`src/rtl/apb_completer_pkg.sv`:
```
// Shared types, widths and the byte-lane merge helper for the APB4 register completer.
package apb_completer_pkg;

    typedef enum logic {IDLE = 1'b0, ACCESS = 1'b1} apb_state_e;

    localparam int REG_W  = 32;
    localparam int STRB_W = 4;

    function automatic logic [REG_W-1:0] apply_strb(input logic [REG_W-1:0]  old_val,
                                                    input logic [REG_W-1:0]  wdata,
                                                    input logic [STRB_W-1:0] strb);
        logic [REG_W-1:0] res;
        res = old_val;
        for (int b = 0; b < STRB_W; b++) begin
            if (strb[b]) res[8*b +: 8] = wdata[8*b +: 8];
        end
        return res;
    endfunction

endpackage

```
`src/rtl/apb_wait_counter.sv`:
```
// Access-phase wait counter: loaded at setup, counts down while the access is held, flags zero.
module apb_wait_counter #(
    parameter int unsigned MAX_VAL = 1,
    localparam int unsigned CNT_W  = (MAX_VAL < 1) ? 1 : $clog2(MAX_VAL + 1)
) (
    input  logic HCLK,
    input  logic HRESETn,
    input  logic load,
    input  logic dec,
    output logic zero
);

    logic [CNT_W-1:0] cnt_q, cnt_d;

    always_comb begin
        cnt_d = cnt_q;
        if (load) begin
            cnt_d = CNT_W'(MAX_VAL);
        end else if (dec && (cnt_q != '0)) begin
            cnt_d = cnt_q - 1'b1;
        end
    end

    always_ff @(posedge HCLK or negedge HRESETn) begin
        if (!HRESETn) cnt_q <= '0;
        else          cnt_q <= cnt_d;
    end

    assign zero = (cnt_q == '0);

endmodule

```
`src/rtl/apb4_reg_completer.sv`:
```
// APB4 completer with a bank of 32-bit registers; the top index is a read-only write counter.
// Optional build macro APB_COMPLETER_PROT_EN adds PPROT-based secure/privilege error checks.
module apb4_reg_completer
    import apb_completer_pkg::*;
#(
    parameter int unsigned          NUM_REGS    = 8,
    parameter int unsigned          WAIT_STATES = 1,
    parameter logic [NUM_REGS-1:0]  SECURE_MASK = NUM_REGS'(8'h01)
) (
    input  logic                      HCLK,
    input  logic                      HRESETn,
    input  logic [31:0]               PADDR,
    input  logic [31:0]               PWDATA,
    input  logic                      PWRITE,
    input  logic                      PSEL,
    input  logic                      PENABLE,
    input  logic [STRB_W-1:0]         PSTRB,
    input  logic [2:0]                PPROT,
    output logic [REG_W-1:0]          PRDATA,
    output logic                      PREADY,
    output logic                      PSLVERR,
    output logic [NUM_REGS*REG_W-1:0] reg_q,
    output logic [0:0]                state_dbg
);

    localparam int IDX_W = $clog2(NUM_REGS);
    localparam logic [0:0] ST_IDLE   = IDLE;
    localparam logic [0:0] ST_ACCESS = ACCESS;

    // Handshake: PSEL qualifies a transfer, PENABLE marks its access phase, and the
    // transfer completes on the rising edge where PSEL, PENABLE and PREADY are all high.

    logic [0:0]        state_q, state_d;
    logic [31:0]       addr_q, addr_d;
    logic [REG_W-1:0]  wdata_q, wdata_d;
    logic              write_q, write_d;
    logic [STRB_W-1:0] strb_q, strb_d;
    logic [REG_W-1:0]  regs_q [NUM_REGS-1];
    logic [REG_W-1:0]  regs_d [NUM_REGS-1];
    logic [REG_W-1:0]  wr_cnt_q, wr_cnt_d;

    logic             load, dec, cnt_zero, done;
    logic [IDX_W-1:0] idx;
    logic             oob_err, align_err, ro_err, prot_err, err;

    assign load = (state_q == ST_IDLE)   && PSEL && !PENABLE;
    assign dec  = (state_q == ST_ACCESS) && PSEL &&  PENABLE && !cnt_zero;
    assign done = (state_q == ST_ACCESS) && PSEL &&  PENABLE &&  cnt_zero;

    apb_wait_counter #(.MAX_VAL(WAIT_STATES)) u_wait (
        .HCLK    (HCLK),
        .HRESETn (HRESETn),
        .load    (load),
        .dec     (dec),
        .zero    (cnt_zero)
    );

    // Decode looks only at the address latched in the setup phase.
    assign idx       = addr_q[IDX_W+1:2];
    assign oob_err   = ({2'b00, addr_q[31:2]} >= 32'(NUM_REGS));
    assign align_err = (addr_q[1:0] != 2'b00);
    assign ro_err    = write_q && (idx == IDX_W'(NUM_REGS - 1));

`ifdef APB_COMPLETER_PROT_EN
    logic [1:0] prot_q, prot_d;
    logic       unused_prot;
    assign unused_prot = PPROT[2];
    assign prot_err = (!oob_err && prot_q[1] && SECURE_MASK[idx]) || (write_q && !prot_q[0]);
`else
    logic unused_prot;
    assign unused_prot = ^{PPROT, SECURE_MASK};
    assign prot_err    = 1'b0;
`endif

    assign err = oob_err || align_err || ro_err || prot_err;

    always_comb begin
        state_d = state_q;
        addr_d  = addr_q;
        wdata_d = wdata_q;
        write_d = write_q;
        strb_d  = strb_q;
`ifdef APB_COMPLETER_PROT_EN
        prot_d  = prot_q;
`endif
        if (state_q == ST_IDLE) begin
            if (load) begin
                state_d = ST_ACCESS;
                addr_d  = PADDR;
                wdata_d = PWDATA;
                write_d = PWRITE;
                strb_d  = PSTRB;
`ifdef APB_COMPLETER_PROT_EN
                prot_d  = PPROT[1:0];
`endif
            end
        end else if (!PSEL || done) begin
            state_d = ST_IDLE;
        end
    end

    always_comb begin
        wr_cnt_d = wr_cnt_q;
        for (int i = 0; i < NUM_REGS - 1; i++) begin
            regs_d[i] = regs_q[i];
        end
        if (done && write_q && !err) begin
            wr_cnt_d = wr_cnt_q + 1'b1;
            for (int i = 0; i < NUM_REGS - 1; i++) begin
                if (idx == IDX_W'(i)) regs_d[i] = apply_strb(regs_q[i], wdata_q, strb_q);
            end
        end
    end

    always_ff @(posedge HCLK or negedge HRESETn) begin
        if (!HRESETn) begin
            state_q  <= ST_IDLE;
            addr_q   <= '0;
            wdata_q  <= '0;
            write_q  <= 1'b0;
            strb_q   <= '0;
            wr_cnt_q <= '0;
            for (int i = 0; i < NUM_REGS - 1; i++) regs_q[i] <= '0;
        end else begin
            state_q  <= state_d;
            addr_q   <= addr_d;
            wdata_q  <= wdata_d;
            write_q  <= write_d;
            strb_q   <= strb_d;
            wr_cnt_q <= wr_cnt_d;
            for (int i = 0; i < NUM_REGS - 1; i++) regs_q[i] <= regs_d[i];
        end
    end

`ifdef APB_COMPLETER_PROT_EN
    always_ff @(posedge HCLK or negedge HRESETn) begin
        if (!HRESETn) prot_q <= '0;
        else          prot_q <= prot_d;
    end
`endif

    always_comb begin
        reg_q = '0;
        for (int i = 0; i < NUM_REGS - 1; i++) reg_q[REG_W*i +: REG_W] = regs_q[i];
        reg_q[REG_W*(NUM_REGS-1) +: REG_W] = wr_cnt_q;
    end

    assign PREADY    = done;
    assign PSLVERR   = done && err;
    assign PRDATA    = (done && !write_q && !err) ? reg_q[REG_W*idx +: REG_W] : '0;
    assign state_dbg = state_q;

endmodule
```
`config.mk`:
```
export PLATFORM = asap7
export DESIGN_NAME = apb4_reg_completer
export DESIGN_NICKNAME = d
export VERILOG_FILES = /design/src/rtl/apb_completer_pkg.sv /design/src/rtl/apb_wait_counter.sv /design/src/rtl/apb4_reg_completer.sv
export SDC_FILE = /design/constraint.sdc
export NUM_CORES = 1
export LEC_CHECK = 0
export ABC_AREA = 1
export BUFFER_PORTS_ARGS = -buffer_cell BUFx4_ASAP7_75t_R
export CORE_MARGIN = 2
export CORE_UTILIZATION = 59
export CORNER = BC
export DETAILED_ROUTE_END_ITERATION = 16
export GPL_ROUTABILITY_DRIVEN = 0
export PLACE_DENSITY = 0.83
export SYNTH_ARGS = -nofsm -noshare
export SYNTH_HDL_FRONTEND = slang
export SYNTH_HIERARCHICAL = 1
export SYNTH_MINIMUM_KEEP_SIZE = 0
export SYNTH_SLANG_ARGS = --single-unit
```
`constraint.sdc`:
```
# times in ps, capacitances in fF
create_clock -name HCLK -period 300 [get_ports HCLK]
set_clock_uncertainty 20 [all_clocks]
set_input_delay 45 -clock HCLK [delete_from_list [all_inputs] [get_ports HCLK]]
set_output_delay 45 -clock HCLK [all_outputs]
set_load 2 [all_outputs]
```
==> results of run 1 <==
## worst max-delay path, cell delays in order (launching register included)
cell	delay, ps
DFFASRHQNx1	49
NAND2x1	17
NOR2x2	14
NAND2x2	13
NOR2x2	10
NAND2x2	11
NOR2x2	10
AND3x4	27
BUFx12f	17
OA21x2	20
BUFx6f	12
## state kept, by name, summed over array words and instances, names as in the netlist
register,flops
u_wait/cnt_q,1
wr_cnt_q,32
wdata_q,32
state_dbg,1
reg_q,224
write_q,1
strb_q,4
addr_q,32
## kinds of logic (layout without fill, tap and decap cells)
family,count (synthesis),count (layout)
AO/OA/AOI/OAI,546,546
XOR/XNOR,21,21
buffers and inverters,474,1061
flip-flops,327,327
other,2,327
AND/OR/NAND/NOR,698,698
## cell usage after synthesis, drive strengths merged
master,number
OA21,97
TIEHI,2
AND2,14
OR4,3
AND3,20
XOR2,21
NOR3,10
INV,323
AO21,71
AO22,129
NAND3,241
BUF,151
AOI22,1
AOI21,6
DFFASRHQN,327
OAI21,242
NOR2,126
NAND2,276
AND4,8
## layer usage
| layer | global-route usage [%] | routed length, um | up-vias |
|---|---|---|---|
| M6 | 0 | 0 | 0 |
| M2 | 30.7 | 2640 | 13200 |
| M3 | 32.3 | 4820 | 2246 |
| M4 | 4.98 | 1420 | 293 |
| M7 | 0 | 0 | - |
| M1 | - | - | 8169 |
| M5 | 2.56 | 295 | 2 |
## placed cells by master, fill, tap and decap left out, drive strengths merged
master / Yosys / final
BUF: 151 / 735
DFFASRHQN: 327 / 327
TIEHI: 2 / 327
INV: 323 / 324
NAND2: 276 / 276
OAI21: 242 / 242
NAND3: 241 / 241
AO22: 129 / 129
NOR2: 126 / 126
OA21: 97 / 97
AO21: 71 / 71
XOR2: 21 / 21
AND3: 20 / 20
AND2: 14 / 14
NOR3: 10 / 10
AND4: 8 / 8
AOI21: 6 / 6
OR4: 3 / 3
CKINVDC: 0 / 2
AOI22: 1 / 1
## layout make-up
type	count	share of cell area, %
tie	327	3.64
clock inverter	3	0.186
tap	168	1.25
multi-input combinational	1265	40.2
sequential	327	31.6
inverter	323	3.64
timing repair buffer	706	17.6
clock buffer	29	1.95
## path summary, 6_finish.rpt
check	from	to	cells past startpoint
worst max-delay path	addr_q[11]$_DFFE_PN0P_	PRDATA[25]	10
worst min-delay path	PWDATA[14]	wdata_q[14]$_DFFE_PN0P_	5
worst max register to register	addr_q[11]$_DFFE_PN0P_	reg_q[154]$_DFFE_PN0P_	11
worst min register to register	wr_cnt_q[2]$_DFFE_PN0P_	wr_cnt_q[2]$_DFFE_PN0P_	1
max in group asynchronous	HRESETn	reg_q[206]$_DFFE_PN0P_	5
min in group asynchronous	HRESETn	reg_q[86]$_DFFE_PN0P_	5
## through the flow
| stage | power, mW | setup TNS [ps] | setup WS (ps) |
|---|---|---|---|
| floorplan | 1.91 | 0 | 34.3 |
| global placement | 2.11 | 0 | 13.5 |
| CTS | 3.57 | -1329 | -44.7 |
| detailed placement | 2.12 | 0 | 8.41 |
| finish | 3.65 | -1357 | -46.3 |
| global route | 3.72 | -1566 | -53.9 |
## power groups by stage
stage	combinational, mW	clock (mW)	sequential, mW
floorplan	0.712	0	1.20
global placement	0.899	0	1.21
detailed placement	0.908	0	1.21
CTS	1.08	1.32	1.17
global route	1.17	1.37	1.17
finish	1.15	1.33	1.17
## repair_timing
| item | CTS | global route |
|---|---|---|
| gates cloned | 3 | 4 |
| setup buffers | 27 | 15 |
| resized for setup | 84 | 27 |
| hold buffers | 216 | 0 |
| hold endpoints to repair | 190 | 0 |
| endpoints found under the setup margin | 33 | 222 |
| pin swaps | 6 | 21 |
==> results.toml, run 1 <==
[run_status]
status = "finished, violations left"
violations = "setup timing"

[sta]
finalSetupViolCount = 42
period_minus_slack_ps = 346
fin_ws_ps = -46.3
finalMaxSlewViolations = 0
hold_ws_ps = 6.91
relSlewSlack_pct = 45.6
rsz0062_at_grt = "yes"
hold_viol = 0
clock.fmax_ghz = 2.89
fin_crit_sh_pct = 115
worst_pin_slew_ps = 174

[layout]
design_area_um2 = 393
utilization_pct = 75.3
drive_gt1_share_pct = 36.7
regArea_um2 = 124
diodes = 0
areaGrowthSynthToFinish_pct = 25.1
multi_input_area_um2 = 158
fill_cells = 2335
layoutNonFillerInstCount = 3148
nets = 3045

[logic_synthesis]
yosysWarnings = 33
synth_area_leaders = "DFFASRHQNx1, NAND3x1, OAI21x1"
synth-compound-area-share_pct = 19.8
syn_area_um2 = 314
yosysTopAreaCell = "DFFASRHQNx1"
yosys.area.top_type_share_pct = 39.5
synth_comb_area_leader = "simple AND/OR/NAND/NOR gates"
synth_seq_area_share_pct = 39.5
ys_ff_latch = 327
ys_types = 30
synthAdderAreaFrac_pct = 0
syn_avg_cell_area_um2 = 0.152
synthCells = 2068
synthXorXnorAreaFrac_pct = 1.08
yosys.area_share.simple_pct = 29.2

[floorplanning]
die_h_um = 27.1
dieArea_um2 = 733
die_w_um = 27.1
start_util_pct = 60.2
core_area_um2 = 522
io_pins = 367
placementRows = 84

[routing]
drc = 0
route.antenna.remaining_nets = 0
dr.pass1.iters = 6
wl_per_cell_um = 2.91
avgViaCountPerCell = 7.59
drtIter0Drc = 559
routed_wl_um = 9170
vias = 23900

[placed_design]
hpwlAfterDp_um = 6330
placed_cells = 2852
port_buffers = 363
place_area_um2 = 361

[critical_path]
arrival_ps = 281
path_class = "reg2out"
end_kind = "output port"
cp.required_ps = 235
crit_fanout = 8
r2r_setup_slack_ps = -5
critPathLaunchType = "flip-flop"

[grt]
grt_first_pass_wirelength_um = 13400
grt_max_degree = 66
track_usage_pct = 14.6
grt_pass1_vias = 22000
gr-total-overflow = 0

[clock_tree]
clkSlewWorstSetupHoldPaths_ps = 16
clock_sinks = 327
cts_htree_levels = 1
clockBufferDepth = 3
cts_root_buf = "BUFx8"
numCtsBuffers = 19
clock_latency_ps = 71
cts_tree = "done"

[power]
leakage_nw = 224
ir_drop_mv = 4.96
power-per-cell-area_mw_per_mm2 = 9290
seqPwrFrac_pct = 32.2
p_sw_share_pct = 40.0
clockPowerShare_pct = 36.5
switching_power_mw = 1.46
p_int_mw = 2.19
p_comb_share_pct = 31.4

[min_path]
hp-class = "in2reg"

[job]
maxCapViolCount = 0
(Power assumes the default switching activity.)
==> run 2, diff against run 1 <==
- CORE_MARGIN: 2 -> unset
- PLACE_DENSITY: 0.83 -> 0.92
- RECOVER_POWER: unset -> 50
==> run 2 against run 1 <==
- the flow still finishes with violations (setup timing)
- critical path depth is 4 lower
- fmax shrank 4.6%
- count of clock-buffer cells in the layout decreased by 5
- first-iteration DRC count fell by 25%
- non-clock buffer count decreased by 18
- routed wire length shrank 6.2%
- sequential power is essentially flat
- cell area shrank 1.1%
==> results.toml, run 2 (synthesis results as in run 1) <==
[sta]
period_minus_slack_ps = 363
worst_pin_slew_ps = 240
finalMaxSlewViolations = 0
hold_viol = 0
relSlewSlack_pct = 24.9
rsz0062_at_grt = "yes"
fin_crit_sh_pct = 121
hold_ws_ps = 6.45
final.setup.tns_ps = -1660
fin_ws_ps = -62.9
finalSetupViolCount = 34
clock.fmax_ghz = 2.76

[clock_tree]
cts_htree_levels = 1
clkSlewWorstSetupHoldPaths_ps = 21
cts_root_buf = "BUFx8"
clockBufferDepth = 3
clock_sinks = 327
numCtsBuffers = 18
cts_tree = "done"
clock_latency_ps = 70

[grt]
grt_pass1_vias = 22000
grt_max_degree = 67
grt_first_pass_wirelength_um = 12800
track_usage_pct = 16.5
gr-total-overflow = 0

[floorplanning]
io_pins = 367
die_w_um = 25.1
start_util_pct = 59.5
die_h_um = 25.1
core_area_um2 = 528
dieArea_um2 = 628
placementRows = 85

[placed_design]
placed_cells = 2864
place_area_um2 = 362
port_buffers = 363
dp_slack_ps = 15.5
hpwlAfterDp_um = 6040

[layout]
mostFrequentLayoutCells = "BUFx4, DFFASRHQNx1, TIEHIx1, INVx1, OAI21x1"
nets = 3026
utilization_pct = 73.6
final_common_cell = "BUFx4"
drive_gt1_share_pct = 35.9
diodes = 0
design_area_um2 = 388
largest_reg_flops = 224
areaGrowthSynthToFinish_pct = 23.7
layoutNonFillerInstCount = 3132

[critical_path]
crit_start = "addr_q[2]$_DFFE_PN0P_"
path_class = "reg2out"
arrival_ps = 298
critPathLaunchType = "flip-flop"
timing.rr.start = "addr_q[9]$_DFFE_PN0P_"
cp.required_ps = 235
crit_fanout = 65
end_kind = "output port"

[power]
p_comb_share_pct = 30.6
p_sw_share_pct = 40.8
seqPwrFrac_pct = 33.4
clockPowerShare_pct = 36.0
ir_drop_mv = 5.44
p_int_mw = 2.09
power.total_mw = 3.53
leakage_nw = 219
power-per-cell-area_mw_per_mm2 = 9100
switching_power_mw = 1.44

[min_path]
min_from = "PWDATA[2]"
hp-class = "in2reg"

[job]
maxCapViolCount = 0

[routing]
topRoutingLayerUsed = "M5"
avgViaCountPerCell = 7.61
dr.pass1.iters = 7
wl_m4_um = 1380
wl_per_cell_um = 2.75
drc = 0
vias = 23800
m3_length_um = 4530
routed_wl_um = 8600
route.antenna.remaining_nets = 0
drtIter0Drc = 421
wl_m2_um = 2360

[run_status]
status = "finished, violations left"
violations = "setup timing"
[run 2: changes by cell type in the layout (fill, tap and decap cells not counted), sizes merged]
cell and delta:
CKINVDC -2, BUF -23, INV +7
[run 2: layer usage]
layer / up-vias / track usage [%]
M7: - / 0
M3: 2339 / 36.6
M4: 318 / 4.94
M6: 0 / 0
M5: 0 / 3.56
M2: 13000 / 35.0
M1: 8133 / -
[run 2: area by class of cell]
class                   count  area (um^2)
multi-input cells        1265          157
fillers                  2184          140
inverters                 323         14.3
well taps                 170         4.96
flip-flops and latches    327          124
clock buffers              24         6.82
tie cells                 327         14.3
repair buffers            688         66.0
clock inverters             8        0.685
[run 2: repair_timing]
item / in CTS / in global routing
endpoints found under the setup margin: 33 / 51
gates cloned: 3 / 0
hold endpoints to repair: 137 / 2
setup buffers: 14 / 4
hold buffers: 215 / 1
pin swaps: 6 / 3
resized for setup: 75 / 5
[run 2: power by group through the flow]
| stage | sequential (mW) | clock, mW | combinational [mW] |
|---|---|---|---|
| 6_report | 1.18 | 1.27 | 1.08 |
| 5_1_grt | 1.18 | 1.31 | 1.11 |
| 4_1_cts | 1.18 | 1.26 | 1.05 |
| 3_5_place_dp | 1.21 | 0 | 0.905 |
| 3_3_place_gp | 1.21 | 0 | 0.895 |
| 2_1_floorplan | 1.20 | 0 | 0.712 |
[run 2: worst paths after layout]
| path | slack (ps) | depth (start not counted) | to |
|---|---|---|---|
| worst max-delay path | -63 | 6 | PRDATA[20] |
| worst min-delay path | 6 | 5 | wdata_q[2]$_DFFE_PN0P_ |
| max in group asynchronous | 137 | 5 | reg_q[196]$_DFFE_PN0P_ |
| min in group asynchronous | 29 | 5 | reg_q[197]$_DFFE_PN0P_ |
| worst max register to register | -0.2 | 10 | reg_q[105]$_DFFE_PN0P_ |
| worst min register to register | 22 | 1 | wr_cnt_q[2]$_DFFE_PN0P_ |
[run 2: critical path: stages (launching register included)]
cell and delay [ps]:
DFFASRHQNx1 59, NOR2x2 19, BUFx6f 25, AO22x1 37
OA21x2 19, OA21x2 18, BUFx6f 13
==> run 3, diff against run 2 <==
- SKIP_LAST_GASP: unset -> 1
==> run 3 against run 2 <==
- the run still ends with setup timing unresolved
- critical path depth unchanged
- via count about the same
- sequential share of layout area hardly changed
- utilization about the same
- die area did not move
- routed wire length about the same
- non-clock buffer count unchanged
- clock power barely moved
- count of clock-buffer cells in the layout unchanged
- global-route usage about the same
==> results.toml, run 3 (synthesis results as in run 1) <==
[run_status]
status = "finished, violations left"
violations = "setup timing"

[clock_tree]
clock_latency_ps = 70
clock_sinks = 327
numCtsBuffers = 18
clkSlewWorstSetupHoldPaths_ps = 21
cts_htree_levels = 1
cts_tree = "done"
cts_root_buf = "BUFx8"
clockBufferDepth = 3

[critical_path]
path_buf_inv = 2
end_kind = "output port"
crit_fanout = 65
path_delay_family = "compound AO/OA/AOI/OAI gates"
critPathLaunchType = "flip-flop"
crit_path_top_delay_cell = "DFFASRHQNx1"
slowest_delay_ps = 59
cp.required_ps = 235
worstPathCellList = "NOR2x2 > BUFx6f > AO22x1 > OA21x2 > OA21x2 > BUFx6f"
path_class = "reg2out"
arrival_ps = 300

[routing]
drtIter0Drc = 430
vias = 23800
dr.pass1.iters = 5
drc = 0
route.antenna.remaining_nets = 0
wl_per_cell_um = 2.75
avgViaCountPerCell = 7.60
routed_wl_um = 8600

[power]
power.total_mw = 3.53
leakage_nw = 219
ir_drop_mv = 5.44
power-per-cell-area_mw_per_mm2 = 9100

[floorplanning]
start_util_pct = 59.5
core_area_um2 = 528
die_w_um = 25.1
placementRows = 85
io_pins = 367
die_h_um = 25.1
dieArea_um2 = 628

[layout]
areaGrowthSynthToFinish_pct = 23.7
nets = 3026
diodes = 0
largest_reg_flops = 224
layoutNonFillerInstCount = 3132
final_common_cell = "BUFx4"
mostFrequentLayoutCells = "BUFx4, DFFASRHQNx1, TIEHIx1, INVx1, OAI21x1"
drive_gt1_share_pct = 35.9

[grt]
m4_usage_pct = 4.94
top_usage_layer = "M3"
gr-total-overflow = 0
use_m3_pct = 36.6
grt_first_pass_wirelength_um = 12800
grt_max_degree = 67
track_usage_pct = 16.5
grt_pass1_vias = 22000
use_m2_pct = 35.0

[placed_design]
hpwlAfterDp_um = 6040
placed_cells = 2864
port_buffers = 363
dp_slack_ps = 15.5

[sta]
fin_ws_ps = -64.8
hold_viol = 0
relSlewSlack_pct = 25.1
rsz0062_at_grt = "yes"
fin_crit_sh_pct = 122
period_minus_slack_ps = 365
finalMaxSlewViolations = 0
hold_ws_ps = 6.43
worst_pin_slew_ps = 240
clock.fmax_ghz = 2.74
finalSetupViolCount = 40

[min_path]
hp-class = "in2reg"

[job]
maxCapViolCount = 0
[run 3: cell count changes in the layout (fill, tap and decap cells not counted)]
cell | previous run | this run
BUFx4f | 2 | 1
BUFx3 | 57 | 58
[run 3: report_power, final]
part / leakage [nW] / internal [mW] / switching (mW) / total, mW
clock: 7.32 / 0.661 / 0.611 / 1.27
combinational: 178 / 0.335 / 0.747 / 1.08
sequential: 33.8 / 1.10 / 0.0844 / 1.18
total: 219 / 2.09 / 1.44 / 3.53
[run 3: worst paths after layout]
path                                               from  slack [ps]  cells past startpoint                 endpoint
worst max-delay path              addr_q[2]$_DFFE_PN0P_         -65                      6               PRDATA[20]
worst min-delay path                          PWDATA[2]           6                      5   wdata_q[2]$_DFFE_PN0P_
worst max register to register    addr_q[9]$_DFFE_PN0P_          -5                     10   reg_q[105]$_DFFE_PN0P_
worst min register to register  wr_cnt_q[2]$_DFFE_PN0P_          22                      1  wr_cnt_q[2]$_DFFE_PN0P_
max in group asynchronous                       HRESETn         137                      5   reg_q[196]$_DFFE_PN0P_
min in group asynchronous                       HRESETn          29                      5   reg_q[197]$_DFFE_PN0P_
[run 3: routing by layer]
metal,vias up,wire length [um]
M7,-,0
M2,13000,2350
M3,2347,4530
M1,8133,-
M5,0,334
M6,0,0
M4,317,1380
[run 3: cell type report]
type / instances / area, um^2
Tie cell: 327 / 14.3
Sequential cell: 327 / 124
Tap cell: 170 / 4.96
Timing Repair Buffer: 688 / 66.0
Multi-Input combinational cell: 1265 / 157
Inverter: 323 / 14.3
Clock inverter: 8 / 0.685
Clock buffer: 24 / 6.82
Fill cell: 2184 / 140
[run 3: timing repair]
action	4_1_cts	5_1_grt
pin swaps	6	3
setup buffers	14	4
hold buffers	215	1
hold endpoints to repair	137	2
setup endpoints to repair	33	51
resized for setup	74	4
cloned	3	0
[run 3: stage by stage]
step | util, % | setup TNS [ps] | cell area [um^2]
finish | 73.6 | -1711 | 388
global placement | 68.6 | 0 | 362
global route | 73.6 | -1972 | 388
detailed placement | 68.6 | 0 | 362
CTS | 73.6 | -1465 | 389
floorplan | - | 0 | 328
[run 3: worst min-delay path, stage by stage]
cell    delay [ps]
BUFx2           10
BUFx4           17
BUFx2           12
AO21x1          13
BUFx2           12
